Note: the PDK is modified. The flow below ran on IHP SG13G2 with a modified .lib file, in which the cells' delays, pin capacitances and power were randomly rescaled. The results are therefore not those of the original IHP SG13G2. The other PDK files (.lef, .gds, wire RC) are unchanged.

### src/rtl/clock_panel_ctrl.sv
// clock_panel_ctrl: front-panel controller for the processor clock divider.
// Debounces the panel buttons, cycles the divider frequency select, runs the
// RUN / HALTED / single-step FSM using clk_out as feedback, and generates the
// divider/processor reset pulse.
module clock_panel_ctrl #(
    parameter int unsigned DEBOUNCE_CYCLES  = 250000,
    parameter int unsigned RST_PULSE_CYCLES = 16,
    parameter logic [1:0]  FREQ_INIT        = 2'b00
) (
    input  logic       clk,
    input  logic       reset,
    input  logic       btn_freq,
    input  logic       btn_run,
    input  logic       btn_step,
    input  logic       btn_rst,
    input  logic       cpu_halt,
    input  logic       clk_out,
    output logic [1:0] freq,
    output logic [1:0] Halt,
    output logic       div_reset,
    output logic       running,
    output logic       stepping
);

    localparam int unsigned NBTN     = 4;
    localparam int unsigned BTN_FREQ = 0;
    localparam int unsigned BTN_RUN  = 1;
    localparam int unsigned BTN_STEP = 2;
    localparam int unsigned BTN_RST  = 3;
    localparam int unsigned DB_W     = (DEBOUNCE_CYCLES > 1) ? $clog2(DEBOUNCE_CYCLES) : 1;
    localparam int unsigned RP_W     = (RST_PULSE_CYCLES > 1) ? $clog2(RST_PULSE_CYCLES) : 1;
    localparam logic [DB_W-1:0] DB_LAST = DB_W'(DEBOUNCE_CYCLES - 1);
    localparam logic [RP_W-1:0] RP_LAST = RP_W'(RST_PULSE_CYCLES - 1);
    localparam logic [1:0] HALT_RUN  = 2'b00;
    localparam logic [1:0] HALT_HOLD = 2'b10;

    typedef enum logic [1:0] {
        S_HALTED    = 2'b00,
        S_RUN       = 2'b01,
        S_STEP_FALL = 2'b10,
        S_STEP_RISE = 2'b11
    } state_t;

    logic [NBTN-1:0] w_btn_raw;
    logic [NBTN-1:0] w_btn_pulse;
    logic            w_freq_p;
    logic            w_run_p;
    logic            w_step_p;
    logic            w_rst_p;
    logic            w_halt_s;
    logic            w_clk_s;

    logic [1:0]      r_fb_s1;
    logic [1:0]      r_fb_s2;
    logic [RP_W-1:0] r_rp_cnt;
    logic            r_div_reset;
    logic [1:0]      r_freq;
    state_t          r_state;
    logic [1:0]      r_halt;
    logic            r_running;
    logic            r_stepping;

    assign w_btn_raw = {btn_rst, btn_step, btn_run, btn_freq};

    // Per-button synchronizer, debounce counter and rising-edge pulse
    for (genvar g = 0; g < NBTN; g++) begin : g_btn
        logic            r_s1;
        logic            r_s2;
        logic            r_acc;
        logic            r_acc_d;
        logic [DB_W-1:0] r_cnt;

        // Synchronize, then accept the level once it has differed for DEBOUNCE_CYCLES cycles
        always_ff @(posedge clk) begin
            if (!reset) begin
                r_s1    <= 1'b0;
                r_s2    <= 1'b0;
                r_acc   <= 1'b0;
                r_acc_d <= 1'b0;
                r_cnt   <= '0;
            end else begin
                r_s1    <= w_btn_raw[g];
                r_s2    <= r_s1;
                r_acc_d <= r_acc;
                if (r_s2 == r_acc) begin
                    r_cnt <= '0;
                end else if (r_cnt == DB_LAST) begin
                    r_cnt <= '0;
                    r_acc <= r_s2;
                end else begin
                    r_cnt <= r_cnt + DB_W'(1);
                end
            end
        end

        assign w_btn_pulse[g] = r_acc & ~r_acc_d;
    end

    assign w_freq_p = w_btn_pulse[BTN_FREQ];
    assign w_run_p  = w_btn_pulse[BTN_RUN];
    assign w_step_p = w_btn_pulse[BTN_STEP];
    assign w_rst_p  = w_btn_pulse[BTN_RST];

    // Two-flop synchronizers for the fed-back divider clock and the processor halt level
    always_ff @(posedge clk) begin
        if (!reset) begin
            r_fb_s1 <= '0;
            r_fb_s2 <= '0;
        end else begin
            r_fb_s1 <= {cpu_halt, clk_out};
            r_fb_s2 <= r_fb_s1;
        end
    end

    assign w_halt_s = r_fb_s2[1];
    assign w_clk_s  = r_fb_s2[0];

    // Divider/processor reset pulse: started by reset release, restarted by btn_rst
    always_ff @(posedge clk) begin
        if (!reset) begin
            r_div_reset <= 1'b1;
            r_rp_cnt    <= '0;
        end else if (w_rst_p) begin
            r_div_reset <= 1'b1;
            r_rp_cnt    <= '0;
        end else if (r_div_reset) begin
            if (r_rp_cnt == RP_LAST) begin
                r_div_reset <= 1'b0;
            end else begin
                r_rp_cnt <= r_rp_cnt + RP_W'(1);
            end
        end
    end

    // Frequency select advances on every freq pulse, independent of the FSM
    always_ff @(posedge clk) begin
        if (!reset) begin
            r_freq <= FREQ_INIT;
        end else if (w_freq_p) begin
            r_freq <= r_freq + 2'd1;
        end
    end

    // RUN / HALTED / single-step FSM; outputs are loaded together with the next state
    always_ff @(posedge clk) begin
        if (!reset || w_rst_p || r_div_reset) begin
            r_state    <= S_HALTED;
            r_halt     <= HALT_HOLD;
            r_running  <= 1'b0;
            r_stepping <= 1'b0;
        end else begin
            case (r_state)
                S_HALTED: begin
                    if (w_run_p) begin
                        r_state   <= S_RUN;
                        r_halt    <= HALT_RUN;
                        r_running <= 1'b1;
                    end else if (w_step_p) begin
                        r_state    <= S_STEP_FALL;
                        r_halt     <= HALT_RUN;
                        r_stepping <= 1'b1;
                    end
                end
                S_RUN: begin
                    if (w_run_p || w_halt_s) begin
                        r_state   <= S_HALTED;
                        r_halt    <= HALT_HOLD;
                        r_running <= 1'b0;
                    end
                end
                S_STEP_FALL: begin
                    if (!w_clk_s) begin
                        r_state <= S_STEP_RISE;
                    end
                end
                S_STEP_RISE: begin
                    // Freeze the divider right after the single processor rising edge
                    if (w_clk_s) begin
                        r_state    <= S_HALTED;
                        r_halt     <= HALT_HOLD;
                        r_stepping <= 1'b0;
                    end
                end
                default: begin
                    r_state    <= S_HALTED;
                    r_halt     <= HALT_HOLD;
                    r_running  <= 1'b0;
                    r_stepping <= 1'b0;
                end
            endcase
        end
    end

    assign freq      = r_freq;
    assign Halt      = r_halt;
    assign div_reset = r_div_reset;
    assign running   = r_running;
    assign stepping  = r_stepping;

endmodule

### config.mk
export PLATFORM = ihp-sg13g2
export DESIGN_NAME = clock_panel_ctrl
export DESIGN_NICKNAME = d
export VERILOG_FILES = /design/src/rtl/clock_panel_ctrl.sv
export SDC_FILE = /design/constraint.sdc
export NUM_CORES = 1
export LEC_CHECK = 0
export ABC_AREA = 1
export BUFFER_PORTS_ARGS = -buffer_cell sg13g2_buf_2
export CORE_ASPECT_RATIO = 1.2
export CORE_UTILIZATION = 55
export CTS_CLUSTER_DIAMETER = 200
export DETAILED_ROUTE_END_ITERATION = 12
export LIB_FILES = /design/modified/sg13g2_stdcell_typ_1p20V_25C.lib
export PLACE_DENSITY = 0.75
export SYNTH_ARGS = -nofsm -noshare
export SYNTH_HDL_FRONTEND = slang
export SYNTH_SLANG_ARGS = --single-unit
### constraint.sdc
create_clock -name clk -period 1.6 [get_ports clk]
set_input_delay 0.32 -clock clk [delete_from_list [all_inputs] [get_ports clk]]
set_output_delay 0.32 -clock clk [all_outputs]
set_load 0.05 [all_outputs]
### ihp-sg13g2_excerpts/config.mk
# From ihp-sg13g2/config.mk (excerpt)
# The design's config.mk overrides what is set with ?=.
export DONT_USE_CELLS += \
sg13g2_lgcp_1 \
sg13g2_sighold \
sg13g2_slgcp_1 \
sg13g2_dfrbp_2
export IO_PLACER_V ?= Metal2
export IO_PLACER_H ?= Metal3
export MIN_ROUTING_LAYER    ?= Metal2
export MAX_ROUTING_LAYER    ?= Metal5
### ihp-sg13g2_excerpts/tech.lef
# From ihp-sg13g2/lef/sg13g2_tech.lef (excerpt)
LAYER Metal1
  TYPE ROUTING ;
  DIRECTION HORIZONTAL ;
  PITCH 0.42 ;
  WIDTH 0.16 ;
END Metal1
LAYER Metal2
  TYPE ROUTING ;
  DIRECTION VERTICAL ;
  PITCH 0.48 ;
  WIDTH 0.20 ;
END Metal2
LAYER Metal3
  TYPE ROUTING ;
  DIRECTION HORIZONTAL ;
  PITCH 0.42 ;
  WIDTH 0.20 ;
END Metal3
LAYER Metal4
  TYPE ROUTING ;
  DIRECTION VERTICAL ;
  PITCH 0.48 ;
  WIDTH 0.20 ;
END Metal4
LAYER Metal5
  TYPE ROUTING ;
  DIRECTION HORIZONTAL ;
  PITCH 0.42 ;
  WIDTH 0.20 ;
END Metal5
# From ihp-sg13g2/lef/sg13g2_stdcell.lef (excerpt)
SITE CoreSite
  CLASS CORE ;
  SIZE 0.48 BY 3.78 ;
END CoreSite
### ihp-sg13g2_excerpts/setRC.tcl
# From ihp-sg13g2/setRC.tcl (excerpt)
# Resistance in kohm and capacitance in pF, per um of wire. Final timing uses extracted values instead.
set_layer_rc -layer Metal2 -resistance 2.53519E-03 -capacitance 1.69121E-04
set_layer_rc -layer Metal3 -resistance 1.54329E-03 -capacitance 1.82832E-04
set_layer_rc -layer Metal4 -resistance 6.31424E-04 -capacitance 1.66454E-04
set_layer_rc -layer Metal5 -resistance 6.84051E-04 -capacitance 8.57431E-05
set_wire_rc -signal -resistance 2.07259E-03 -capacitance 1.73072E-04
set_wire_rc -clock -resistance 2.48603E-03 -capacitance 1.44812E-04
### ihp-sg13g2_excerpts/modified/cells.lib
/* modified .lib (not the original values) */
/* Excerpt of the modified library that the flow read. It holds, for a selection of cell families,
   the type with the most instances after synthesis (run 1). It also covers part of the worst setup
   path after synthesis (run 1). Some of that path's arcs have their delay table, with only the
   index points near the path's slews and loads. Further tables are examples, with their first few
   index points only. Other cells, attributes and tables are omitted. */
/* /design/modified/sg13g2_stdcell_typ_1p20V_25C.lib (modified) */
library (sg13g2_stdcell_typ_1p20V_25C) {
  delay_model : table_lookup;
  capacitive_load_unit (1,pf);
  leakage_power_unit : "1pW";
  time_unit : "1ns";
  voltage_unit : "1V";
  nom_voltage : 1.2;
  power_lut_template (POWER_7x7ds1) {
    variable_1 : input_transition_time;
    variable_2 : total_output_net_capacitance;
  }
  lu_table_template (TIMING_DELAY_7x7ds1) {
    variable_1 : input_net_transition;
    variable_2 : total_output_net_capacitance;
  }
  power_lut_template (passive_POWER_7x1ds1) {
    variable_1 : input_transition_time;
  }
  cell (sg13g2_a21oi_1) {
    area : 9.072;
    cell_leakage_power : 96.1607;
    pin (Y) {
      direction : "output";
      function : "!((A1*A2)+B1)";
      timing () {
        related_pin : "A1";
        timing_sense : negative_unate;
        timing_type : combinational;
        cell_rise (TIMING_DELAY_7x7ds1) {
          index_1 ("0.0186, 0.0966");
          index_2 ("0.001, 0.0234");
          values ( \
            "0.027677, 0.105435", \
            "0.0428622, 0.124586" \
          );
        }
      }
    }
    pin (A1) {
      direction : "input";
      capacitance : 0.00379754;
    }
    pin (A2) {
      direction : "input";
      capacitance : 0.00384236;
    }
    pin (B1) {
      direction : "input";
      capacitance : 0.00362665;
    }
  }
  cell (sg13g2_and3_1) {
    area : 12.7008;
    cell_leakage_power : 121.729;
    pin (X) {
      direction : "output";
      function : "(A*B*C)";
      timing () {
        related_pin : "A";
        timing_sense : positive_unate;
        timing_type : combinational;
        cell_rise (TIMING_DELAY_7x7ds1) {
          index_1 ("0.0186, 0.0966, 0.174");
          index_2 ("0.001, 0.0234");
          values ( \
            "0.0916984, 0.168818", \
            "0.124134, 0.201774", \
            "0.147746, 0.226952" \
          );
        }
      }
    }
    pin (A) {
      direction : "input";
      capacitance : 0.00266251;
    }
    pin (B) {
      direction : "input";
      capacitance : 0.00264013;
    }
    pin (C) {
      direction : "input";
      capacitance : 0.0026486;
    }
  }
  cell (sg13g2_buf_1) {
    area : 7.2576;
    cell_leakage_power : 93.7694;
    pin (X) {
      direction : "output";
      function : "A";
      timing () {
        related_pin : "A";
        timing_sense : positive_unate;
        timing_type : combinational;
        cell_rise (TIMING_DELAY_7x7ds1) {
          index_1 ("0.0186, 0.0966, 0.174");
          index_2 ("0.001, 0.0234");
          values ( \
            "0.0308146, 0.0714953", \
            "0.0514441, 0.0925214", \
            "0.0643486, 0.105883" \
          );
        }
      }
    }
    pin (A) {
      direction : "input";
      capacitance : 0.00237656;
    }
  }
  cell (sg13g2_dfrbpq_1) {
    area : 48.9888;
    cell_leakage_power : 347.151;
    pin (Q) {
      direction : "output";
      function : "IQ";
      timing () {
        related_pin : "CLK";
        timing_sense : non_unate;
        timing_type : rising_edge;
        cell_rise (TIMING_DELAY_7x7ds1) {
          index_1 ("0.0186, 0.0966, 0.174");
          index_2 ("0.001, 0.0234");
          values ( \
            "0.156312, 0.221556", \
            "0.193883, 0.259702", \
            "0.219552, 0.28525" \
          );
        }
      }
    }
    pin (CLK) {
      direction : "input";
      capacitance : 0.00368367;
      internal_power () {
        rise_power (passive_POWER_7x1ds1) {
          index_1 ("0.0186, 0.0966");
          values ( \
            "0.0079537, 0.00767556" \
          );
        }
      }
    }
    pin (D) {
      direction : "input";
      capacitance : 0.00188809;
    }
    pin (RESET_B) {
      direction : "input";
      capacitance : 0.00676526;
    }
    ff (IQ,IQN) {
      clear : "RESET_B'";
      clocked_on : "CLK";
      next_state : "D";
    }
  }
  cell (sg13g2_inv_1) {
    area : 5.4432;
    cell_leakage_power : 38.432;
    pin (Y) {
      direction : "output";
      function : "!(A)";
      internal_power () {
        related_pin : "A";
        rise_power (POWER_7x7ds1) {
          index_1 ("0.0186, 0.0966");
          index_2 ("0.001, 0.0234");
          values ( \
            "0.00167021, 0.00214778", \
            "0.00166971, 0.00188194" \
          );
        }
      }
    }
    pin (A) {
      direction : "input";
      capacitance : 0.00387106;
    }
  }
  cell (sg13g2_inv_2) {
    area : 7.2576;
    pin (Y) {
      direction : "output";
      function : "!(A)";
      timing () {
        related_pin : "A";
        timing_sense : negative_unate;
        timing_type : combinational;
        cell_fall (TIMING_DELAY_7x7ds1) {
          index_1 ("0.0186, 0.0966");
          index_2 ("0.001, 0.0468, 0.078");
          values ( \
            "0.0100356, 0.0415668, 0.0615705", \
            "0.0198465, 0.0680044, 0.0899232" \
          );
        }
      }
    }
    pin (A) {
      direction : "input";
      capacitance : 0.00766109;
    }
  }
  cell (sg13g2_nand2_2) {
    area : 10.8864;
    cell_leakage_power : 183.078;
    pin (Y) {
      direction : "output";
      function : "!(A*B)";
    }
    pin (A) {
      direction : "input";
      capacitance : 0.00570345;
    }
    pin (B) {
      direction : "input";
      capacitance : 0.00582739;
    }
  }
  cell (sg13g2_nand3_1) {
    area : 9.072;
    pin (Y) {
      direction : "output";
      function : "!(A*B*C)";
      timing () {
        related_pin : "A";
        timing_sense : negative_unate;
        timing_type : combinational;
        cell_fall (TIMING_DELAY_7x7ds1) {
          index_1 ("0.0186, 0.0966");
          index_2 ("0.001, 0.0234");
          values ( \
            "0.0456868, 0.187453", \
            "0.0721974, 0.225764" \
          );
        }
      }
    }
    pin (A) {
      direction : "input";
      capacitance : 0.00293737;
    }
    pin (B) {
      direction : "input";
      capacitance : 0.00306968;
    }
    pin (C) {
      direction : "input";
      capacitance : 0.00303875;
    }
  }
  cell (sg13g2_nor2_1) {
    area : 7.2576;
    cell_leakage_power : 93.7036;
    pin (Y) {
      direction : "output";
      function : "!(A+B)";
      internal_power () {
        related_pin : "B";
        rise_power (POWER_7x7ds1) {
          index_1 ("0.0186, 0.0966, 0.174");
          index_2 ("0.001, 0.0234");
          values ( \
            "0.0013741, 0.00163111", \
            "0.00132278, 0.0014753", \
            "0.00141757, 0.00146169" \
          );
        }
      }
    }
    pin (A) {
      direction : "input";
      capacitance : 0.00386166;
    }
    pin (B) {
      direction : "input";
      capacitance : 0.00370721;
    }
  }
  cell (sg13g2_nor2_2) {
    area : 10.8864;
    pin (Y) {
      direction : "output";
      function : "!(A+B)";
      timing () {
        related_pin : "B";
        timing_sense : negative_unate;
        timing_type : combinational;
        cell_rise (TIMING_DELAY_7x7ds1) {
          index_1 ("0.0186, 0.0966, 0.174");
          index_2 ("0.001, 0.0234, 0.039");
          values ( \
            "0.0192578, 0.0615767, 0.0898845", \
            "0.0319826, 0.08261, 0.111553", \
            "0.0385305, 0.1002, 0.131704" \
          );
        }
      }
    }
    pin (A) {
      direction : "input";
      capacitance : 0.00737022;
    }
    pin (B) {
      direction : "input";
      capacitance : 0.00711749;
    }
  }
  cell (sg13g2_o21ai_1) {
    area : 9.072;
    cell_leakage_power : 105.111;
    pin (Y) {
      direction : "output";
      function : "!((A1+A2)*B1)";
      timing () {
        related_pin : "A1";
        timing_sense : negative_unate;
        timing_type : combinational;
        cell_rise (TIMING_DELAY_7x7ds1) {
          index_1 ("0.0186, 0.0966, 0.174");
          index_2 ("0.001, 0.0234");
          values ( \
            "0.0641678, 0.214682", \
            "0.0915344, 0.245791", \
            "0.109329, 0.272414" \
          );
        }
      }
    }
    pin (A1) {
      direction : "input";
      capacitance : 0.00357384;
    }
    pin (A2) {
      direction : "input";
      capacitance : 0.00354104;
    }
    pin (B1) {
      direction : "input";
      capacitance : 0.00340221;
    }
  }
  cell (sg13g2_or3_1) {
    area : 12.7008;
    cell_leakage_power : 149.965;
    pin (X) {
      direction : "output";
      function : "(A+B+C)";
      timing () {
        related_pin : "A";
        timing_sense : positive_unate;
        timing_type : combinational;
        cell_rise (TIMING_DELAY_7x7ds1) {
          index_1 ("0.0186, 0.0966, 0.174");
          index_2 ("0.001, 0.0234");
          values ( \
            "0.0419617, 0.0859281", \
            "0.0685373, 0.11276", \
            "0.0866053, 0.131538" \
          );
        }
      }
    }
    pin (A) {
      direction : "input";
      capacitance : 0.00358004;
    }
    pin (B) {
      direction : "input";
      capacitance : 0.00348813;
    }
    pin (C) {
      direction : "input";
      capacitance : 0.00331625;
    }
  }
  cell (sg13g2_tiehi) {
    area : 7.2576;
    cell_leakage_power : 65.6147;
    pin (L_HI) {
      direction : "output";
      function : "1";
    }
  }
  cell (sg13g2_xnor2_1) {
    area : 14.5152;
    cell_leakage_power : 142.18;
    pin (Y) {
      direction : "output";
      function : "!(A^B)";
      timing () {
        related_pin : "A";
        timing_sense : non_unate;
        timing_type : combinational;
        cell_rise (TIMING_DELAY_7x7ds1) {
          index_1 ("0.0186, 0.0966, 0.174");
          index_2 ("0.001, 0.0234, 0.039");
          values ( \
            "0.0565719, 0.193872, 0.287401", \
            "0.0852153, 0.227326, 0.321234", \
            "0.103009, 0.256222, 0.350941" \
          );
        }
      }
    }
    pin (A) {
      direction : "input";
      capacitance : 0.00607153;
    }
    pin (B) {
      direction : "input";
      capacitance : 0.00549537;
    }
  }
}
# results with the modified .lib
## The excerpt's cells in the synthesized netlist (run 1)

Cells by type:

| cell | number | area of all instances (um^2) |
|---|---|---|
| nor2_1 | 120 | 870.9 |
| inv_1 | 113 | 615.1 |
| dfrbpq_1 | 104 | 5094.8 |
| a21oi_1 | 16 | 145.2 |
| nand2_2 | 10 | 108.9 |
| nor2_2 | 9 | 98.0 |
| buf_1 | 8 | 58.1 |
| inv_2 | 6 | 43.5 |
| xnor2_1 | 4 | 58.1 |
| and3_1 | 2 | 25.4 |
| nand3_1 | 2 | 18.1 |
| or3_1 | 1 | 12.7 |
| o21ai_1 | 1 | 9.1 |
| tiehi | 1 | 7.3 |
| other types (13) | 160 | 1634.7 |
| all cells | 557 | 8799.8 |

## Cell delays on the worst setup path before layout (run 1)

Ideal clock, no wire load.

- Path kind: reg2reg
- Clock arrival at the launching flip-flop: 0.0000 ns

Arc by arc:

| cell | pins | edge in and out | input slew (ns) | load (pF) | cell delay (ns) | output arrival (ns) |
|---|---|---|---|---|---|---|
| dfrbpq_1 | CLK -> Q | rise -> rise | 0.0000 | 0.0134 | 0.1835 | 0.1835 |
| nand2_2 | A -> Y | rise -> fall | 0.0649 | 0.0107 | 0.0667 | 0.2503 |
| nor2_2 | B -> Y | fall -> rise | 0.0537 | 0.0154 | 0.0545 | 0.3048 |
| inv_2 | A -> Y | rise -> fall | 0.0528 | 0.0069 | 0.0194 | 0.3242 |
| nor2_2 | B -> Y | fall -> rise | 0.0132 | 0.0154 | 0.0452 | 0.3693 |
| inv_2 | A -> Y | rise -> fall | 0.0498 | 0.0109 | 0.0222 | 0.3915 |
| nor2b_2 | A -> Y | fall -> rise | 0.0162 | 0.0134 | 0.0414 | 0.4329 |
| nand2_2 | A -> Y | rise -> fall | 0.0456 | 0.0143 | 0.0689 | 0.5018 |
| nor3_2 | C -> Y | fall -> rise | 0.0605 | 0.0134 | 0.0717 | 0.5735 |
| nand2_2 | A -> Y | rise -> fall | 0.0767 | 0.0178 | 0.0893 | 0.6628 |
| nor4_2 | D -> Y | fall -> rise | 0.0754 | 0.0134 | 0.0962 | 0.7590 |
| nand2_2 | A -> Y | rise -> fall | 0.1092 | 0.0178 | 0.1003 | 0.8593 |
| nor2_2 | B -> Y | fall -> rise | 0.0807 | 0.0181 | 0.0667 | 0.9260 |
| nand3_1 | A -> Y | rise -> fall | 0.0613 | 0.0038 | 0.0789 | 1.0050 |
| a21oi_1 | A1 -> Y | fall -> rise | 0.0659 | 0.0019 | 0.0400 | 1.0450 |

- Data arrival time: 1.0450 ns
- Required time: 1.4809 ns
- Path slack: 0.4359 ns

# results with the modified .lib
==> out/summary.txt, run 1 <==
RUN STATUS
-------------------------------------------------------------------------------------------------
Run status                                                                           complete, but fails checks
Violated checks                                                                      max-fanout violations

WORST SETUP PATH
-------------------------------------------------------------------------------------------------
Required @ worst endpoint                                                                 1.68 ns
Sum of buffers and inverters on the critical path                                               2
Critical path destination                                                            g_btn[1].r_cnt[17]$_SDFF_PP0_
WP depth                                                                                       14
R2R depth                                                                                      14
CP Launch Point                                                                      g_btn[1].r_cnt[0]$_SDFF_PP0_
Peak per-stage delay on the critical path                                                 0.21 ns
Cell family with the largest share of critical-path delay                            simple AND/OR/NAND/NOR gates
Critical path peak fanout                                                                       4
Cell-by-cell trace of the critical path                                              nand2_2 > nor2_2 > inv_2 > nor2_2 > inv_2 > nor2b_2 > nand2_2 > nor3_2 > nand2_2 > nor4_2 > nand2_2 > nor4_1 > a21oi_1 > nor2b_1
Flop-to-flop setup slack                                                                  0.22 ns
Cell repeated most along the worst path                                                   nand2_2
Critical path start-end classification                                               flip-flop to flip-flop
Critical R2R Launch                                                                  g_btn[1].r_cnt[0]$_SDFF_PP0_
CP max stage cell                                                                        dfrbpq_1
Kind of end point of the critical path                                                  flip-flop
Worst path arrival time                                                                   1.46 ns
Category of the worst setup path launch point                                           flip-flop
Reg-to-reg critical path endpoint                                                    g_btn[1].r_cnt[17]$_SDFF_PP0_

ROUTING
-------------------------------------------------------------------------------------------------
First DRT Iteration DRCs                                                                      157
Drt first pass iters                                                                            4
Total Routed Length                                                                      11360 um
Average wire length per cell after detail routing                                        16.20 um
Via density                                                                                 5.044
Detailed-route via count                                                                     3536
Remaining routing DRC violations                                                                0
Number of nets with antenna violations after detailed routing                                   0

JOB
-------------------------------------------------------------------------------------------------
Maximum Capacitance Violations                                                                  0

LOGIC SYNTHESIS
-------------------------------------------------------------------------------------------------
Cell count after synthesis                                                                    557
Most instantiated flip-flop cell in the synthesis netlist                                dfrbpq_1
Largest cells by area after synthesis                                                dfrbpq_1 (58%), nor2_1 (9.9%), nor3_1 (9.8%)
Number of distinct library cell variants in the gate-level netlist after synthesis             27
Most instantiated cells after synthesis                                              nor2_1 (120), inv_1 (113), dfrbpq_1 (104)
Number of storage elements in the synthesis netlist                                           104
Cell taking the most area after synthesis                                                dfrbpq_1
Post-synthesis cell area                                                                8800 um^2
Proportion of netlist area held by the largest area contributor                            0.5790
Avg Cell Area, Syn                                                                     15.80 um^2
Most repeated cell in the gate-level netlist after synthesis                               nor2_1
Yosys warnings                                                                                  1
Sequential area share after synthesis                                                      0.5790

POWER AND IR DROP
-------------------------------------------------------------------------------------------------
Worst VDD drop                                                                         0.004547 V
Total Power                                                                              4.081 mW
Power density over the cells                                                         403.2 nW/um^2
Static Leak                                                                              403.7 nW

CLOCK NETWORK
-------------------------------------------------------------------------------------------------
Post CTS Setup Buffer Count                                                                     0
Cell at the root of the clock tree                                                          buf_4
CTS tree                                                                                    built
Number of hold buffers added after CTS                                                          0
Clock latency at the later pin of the worst-skew pair                                     0.20 ns
Number of gates given a new drive strength after cts                                            0
Count of H-tree levels built during CTS                                                         4
Buffer levels on the longest clock path                                                         2
CTS buffer count                                                                               17
CTS sink count                                                                                104
Clock-pin slew on the worst setup and hold paths                                          0.02 ns

TIMING
-------------------------------------------------------------------------------------------------
Final setup vio count                                                                           0
Unrepaired setup endpoints after global routing                                                no
Worst hold slack                                                                        0.2206 ns
Accumulated negative setup slack                                                             0 ns
Number of max-fanout violations in the final report                                             1
Clock tree skew after final layout                                                    0.002882 ns
Pin slew with the least headroom to its limit                                           0.1867 ns
Rel. slew slack                                                                            0.9255
Post-route fraction of the period consumed by the critical path                            0.8598
Final hold violation count                                                                      0
Max Clock Freq                                                                          727.0 MHz
Post-layout minimum cycle time                                                           1.376 ns
Final slew viol count                                                                           0

FLOORPLAN
-------------------------------------------------------------------------------------------------
Initial standard-cell utilization of the core                                              0.5613
Boundary pin count                                                                             15
Height of the chip                                                                       173.6 um
Die Footprint                                                                          26120 um^2
Tap cells                                                                                       0
Chip width                                                                               150.5 um
Core box area                                                                          15680 um^2
Cell Rows                                                                                      36

PLACE
-------------------------------------------------------------------------------------------------
Count of port buffers added during placement                                                   13
Post-detailed-placement half-perimeter wirelength                                         8847 um
GPL Wtd Cong                                                                               0.4657

FINAL LAYOUT
-------------------------------------------------------------------------------------------------
Area of the multi-input gates                                                           2974 um^2
Syn-to-layout area delta                                                                   15.03%
Number of antenna repair diodes                                                                 0
Fill cell instance count of the final layout                                                  786
Final #Nets                                                                                   703
Fraction of layout cells with a size suffix above 1                                       0.09700
Sequential cell area in the final layout                                                5095 um^2

GLOBAL ROUTE
-------------------------------------------------------------------------------------------------
Global router's overall resource usage                                                    0.06439
Number of global-route vias before repair                                                    3613
GR Overflow Total                                                                               0
Initial antenna violation count                                                                 0
Pin count of the biggest net entering global routing                                           17
Global-route wire length before repair                                                   19940 um

MIN PATH
-------------------------------------------------------------------------------------------------
Tightest Hold Check Type                                                             primary input to flip-flop

-- placed cells by master, fill, tap and decap left out, types with 11 or more instances in the layout --
master and count:
inv_1 121, nor2_1 120, dfrbpq_1 104, tiehi 104, nor3_1 95, nor2b_1 20
a21oi_1 16, buf_8 16, nor4_1 15, buf_2 13, nor4_2 11, buf_1 11
-- cell families after synthesis --
logic type,count (synthesis),share of synthesized area
XOR/XNOR,4,0.006598
other,2,0.001649
AO/OA/AOI/OAI,18,0.01876
AND/OR/NAND/NOR,302,0.3126
buffers and inverters,127,0.08144
flip-flops,104,0.5790
-- sequential cells by signal (all words and copies together) (netlist names) --
name	cells
g_btn.r_cnt	72
g_btn.r_acc	4
g_btn.r_acc_d	4
g_btn.r_s1	4
g_btn.r_s2	4
r_rp_cnt	4
freq	2
r_fb_s1	2
r_fb_s2	2
r_state	2
Halt	1
div_reset	1
running	1
stepping	1
-- layout make-up --
type                    count  area share
tie cells                 105     0.07528
flip-flops and latches    104      0.5033
multi-input cells         324      0.2938
repair buffers             24     0.01954
clock buffers              17     0.03872
inverters                 119     0.06507
clock inverters             8    0.004302
-- worst min path at each step --
stage	cells after the start	slack, ns	end	startpoint
after floorplan	1	0.22	g_btn[0].r_s2$_SDFF_PN0_	g_btn[0].r_s1$_SDFF_PN0_
after global placement	1	0.23	g_btn[0].r_s2$_SDFF_PN0_	g_btn[0].r_s1$_SDFF_PN0_
after detailed placement	1	0.23	g_btn[0].r_s2$_SDFF_PN0_	g_btn[0].r_s1$_SDFF_PN0_
after CTS	2	0.21	g_btn[0].r_s1$_SDFF_PN0_	btn_freq
after global routing	2	0.20	g_btn[2].r_s1$_SDFF_PN0_	btn_step
final	2	0.22	g_btn[3].r_s1$_SDFF_PN0_	btn_rst
-- through the flow --
stage / utilization / instance area (um^2) / instances / worst slack [ns]
3_3_place_gp: 0.6179 / 9687 / 676 / 0.3382
3_5_place_dp: 0.6179 / 9687 / 676 / 0.2322
5_1_grt: 0.6457 / 10120 / 701 / 0.06949
2_1_floorplan: - / 9547 / 660 / 0.4359
4_1_cts: 0.6457 / 10120 / 701 / 0.2150
6_report: 0.6457 / 10120 / 701 / 0.2244
-- per-layer routing --
metal	up-vias	track usage	wire length, um
Metal2	1460	0.1731	6903
Metal3	50	0.09169	4272
Metal5	-	0	0
Metal1	2026	-	-
Metal4	0	0.0001680	180
-- report_power, final --
part | internal (mW) | switching, mW
logic | 0.0152 | 0.0663
registers | 2.55 | 0.00726
clock network | 0.722 | 0.719
total | 3.29 | 0.792
(Power assumes the default switching activity.)
==> inputs of run 2 (changes only) <==
--- a/config.mk
+++ b/config.mk
@@ -8,11 +8,10 @@
 export ABC_AREA = 1
 export BUFFER_PORTS_ARGS = -buffer_cell sg13g2_buf_2
 export CORE_ASPECT_RATIO = 1.2
-export CORE_UTILIZATION = 55
+export CORE_UTILIZATION = 35
 export CTS_CLUSTER_DIAMETER = 200
 export DETAILED_ROUTE_END_ITERATION = 12
 export LIB_FILES = /design/modified/sg13g2_stdcell_typ_1p20V_25C.lib
-export PLACE_DENSITY = 0.75
 export SYNTH_ARGS = -nofsm -noshare
 export SYNTH_HDL_FRONTEND = slang
 export SYNTH_SLANG_ARGS = --single-unit
==> constraint.sdc (replaced) <==
create_clock -name clk -period 1.7 [get_ports clk]
set_input_delay 0.34 -clock clk [delete_from_list [all_inputs] [get_ports clk]]
set_output_delay 0.34 -clock clk [all_outputs]
set_load 0.05 [all_outputs]
# results with the modified .lib
==> run 2 against run 1 <==
The run still ends with max-fanout violations unresolved. Sequential power down 6%. Flip-flop and latch count unchanged. Clock power grew 48%. Register-to-register slack better by 0.16 ns. Total power up 13%. Worst hold slack improved by 0.010 ns. Non-clock buffer count did not move. Final area grew 3.5%. Critical path type unchanged.
==> out/summary.txt, run 2 (same netlist as run 1, synthesis figures left out) <==
PLACE
------------------------------------------------------------------------------
Total instance count after detailed placement                              676   unchanged
GPL Wtd Cong                                                            0.4630   -0.58%
Count of port buffers added during placement                                13   unchanged
Post-detailed-placement half-perimeter wirelength                      8193 um   -7.4%

FINAL LAYOUT
------------------------------------------------------------------------------
Max FFs per register                                                        72   unchanged
Non-filler instance count after layout                                     701   unchanged
Reg with most FFs                                                  g_btn.r_cnt
Fill cell instance count of the final layout                              1518   +93%
Most common cell after layout, fill and taps aside                       inv_1
Number of antenna repair diodes                                              0   unchanged
Fraction of layout cells with a size suffix above 1                    0.09843   +0.001427
Syn-to-layout area delta                                                19.11%
Final #Nets                                                                703   unchanged
Most frequent cells in the layout                                 inv_1 (121), nor2_1 (120), dfrbpq_1 (104), tiehi (104), nor3_1 (95)

FLOORPLAN
------------------------------------------------------------------------------
Core box area                                                       24580 um^2   +57%
Height of the chip                                                    208.7 um   +20%
Cell Rows                                                                   45   +25%
Chip width                                                            179.8 um   +19%
Initial standard-cell utilization of the core                           0.3581   -0.2033
Tap cells                                                                    0   unchanged
Boundary pin count                                                          15   unchanged
Die Footprint                                                       37510 um^2   +44%

CLOCK NETWORK
------------------------------------------------------------------------------
Number of hold buffers added after CTS                                       0   unchanged
Cell at the root of the clock tree                                       buf_8
Buffer levels on the longest clock path                                      2   unchanged
CTS tree                                                                 built
CTS buffer count                                                            17   unchanged
CTS sink count                                                             104   unchanged
Clock-pin slew on the worst setup and hold paths                       0.02 ns   about the same
Clock latency at the later pin of the worst-skew pair                  0.18 ns   -0.02 ns
Post CTS Setup Buffer Count                                                  0   unchanged
Number of gates given a new drive strength after cts                         0   unchanged
Count of H-tree levels built during CTS                                      4   unchanged

WORST SETUP PATH
------------------------------------------------------------------------------
Kind of end point of the critical path                               flip-flop
Required @ worst endpoint                                              1.76 ns   +0.08 ns
Worst path arrival time                                                1.37 ns   -0.09 ns
Critical path peak fanout                                                    5   +1
Category of the worst setup path launch point                        flip-flop
Critical path start-end classification                            flip-flop to flip-flop

TIMING
------------------------------------------------------------------------------
Final hold violation count                                                   0   unchanged
Max Clock Freq                                                       760.3 MHz   +4.6%
Post-route fraction of the period consumed by the critical path         0.7737   -0.08605
Final setup vio count                                                        0   unchanged
Accumulated negative setup slack                                          0 ns   unchanged
Final slew viol count                                                        0   unchanged
Worst hold slack                                                     0.2306 ns   +0.01006 ns
Post-layout minimum cycle time                                        1.315 ns   -0.06030 ns
Number of max-fanout violations in the final report                          1   unchanged
Clock tree skew after final layout                                 0.008533 ns   +0.005651 ns
Pin slew with the least headroom to its limit                        0.1843 ns   -0.002407 ns
Rel. slew slack                                                         0.9265   +0.0009600
Unrepaired setup endpoints after global routing                             no

ROUTING
------------------------------------------------------------------------------
First DRT Iteration DRCs                                                   111   -29%
Drt first pass iters                                                         4   unchanged
Via density                                                              4.884   -3.2%
Number of nets with antenna violations after detailed routing                0   unchanged
Detailed-route via count                                                  3424   -3.2%
Total Routed Length                                                   10710 um   -5.7%
Average wire length per cell after detail routing                     15.28 um   -5.7%
Remaining routing DRC violations                                             0   unchanged

GLOBAL ROUTE
------------------------------------------------------------------------------
Number of global-route vias before repair                                 3504   -3.0%
Global-route wire length before repair                                18800 um   -5.7%
Pin count of the biggest net entering global routing                        17   unchanged
Initial antenna violation count                                              0   unchanged
Global router's overall resource usage                                 0.04257   -0.02182
GR Overflow Total                                                            0   unchanged

MIN PATH
------------------------------------------------------------------------------
Tightest Hold Check Type                                          flip-flop to flip-flop

RUN STATUS
------------------------------------------------------------------------------
Run status                                                        complete, but fails checks
Violated checks                                                   max-fanout violations

POWER AND IR DROP
------------------------------------------------------------------------------
Power density over the cells                                      440.7 nW/um^2   +9.3%
Static Leak                                                            1001 nW   +150%
Worst VDD drop                                                      0.006190 V   +36%

JOB
------------------------------------------------------------------------------
Maximum Capacitance Violations                                               0   unchanged

## run 2: cell count changes in the layout (fill, tap and decap cells not counted)
cell	before	now
buf_1	11	10
buf_16	0	16
buf_2	13	14
buf_4	1	0
buf_8	16	1
## run 2: report_power, final
group          switching (mW)  total, mW  internal [mW]
Clock                   0.802       2.13           1.33
Combinational          0.0605     0.0751         0.0146
Sequential            0.00669       2.41           2.40
Total                   0.870       4.62           3.75
## run 2: layout make-up
class                           instances  area [um^2]  area share
Clock buffer                           17        749.3     0.07149
Clock inverter                          8        43.55    0.004154
Timing Repair Buffer                   24        199.6     0.01904
Sequential cell                       104         5095      0.4861
Tie cell                              105        762.0     0.07270
Inverter                              119        658.6     0.06284
Multi-Input combinational cell        324         2974      0.2837
## run 2: routing by layer
metal / up-vias / share of wire / track usage / wire, um
Metal5: - / 0 / 0 / 0
Metal4: 0 / 0.0038 / 0 / 41
Metal3: 10 / 0.41 / 0.06736 / 4423
Metal2: 1392 / 0.58 / 0.1068 / 6249
Metal1: 2022 / - / - / -
## run 2: final timing paths
path	slack, ns	from	cells past startpoint	to
worst max-delay path	0.38	g_btn[1].r_cnt[0]$_SDFF_PP0_	14	g_btn[1].r_cnt[16]$_SDFF_PP0_
worst min-delay path	0.23	g_btn[0].r_s1$_SDFF_PN0_	1	g_btn[0].r_s2$_SDFF_PN0_
worst max register to register	0.38	g_btn[1].r_cnt[0]$_SDFF_PP0_	14	g_btn[1].r_cnt[16]$_SDFF_PP0_
worst min register to register	0.23	g_btn[0].r_s1$_SDFF_PN0_	1	g_btn[0].r_s2$_SDFF_PN0_
## run 2: worst max-delay path, stage by stage (launching register included)
cell and delay (ns):
dfrbpq_1 0.20, nand2_2 0.07, nor2_2 0.06, inv_2 0.02, nor2_2 0.05, inv_2 0.03
nor2b_2 0.05, nand2_2 0.07, nor3_2 0.08, nand2_2 0.10, nor4_2 0.11, nand2_2 0.12
nor2_2 0.08, nand3_1 0.09, a21oi_1 0.04
## run 2: metrics by stage
stage,area [um^2],power [mW],setup WS (ns),utilization
final,10480,4.620,0.3847,0.4265
after global routing,10480,4.765,0.2538,0.4265
after CTS,10480,4.673,0.3783,0.4265
after detailed placement,9689,2.497,0.3826,0.3942
after global placement,9689,2.496,0.4130,0.3942
after floorplan,9547,2.481,0.5359,-
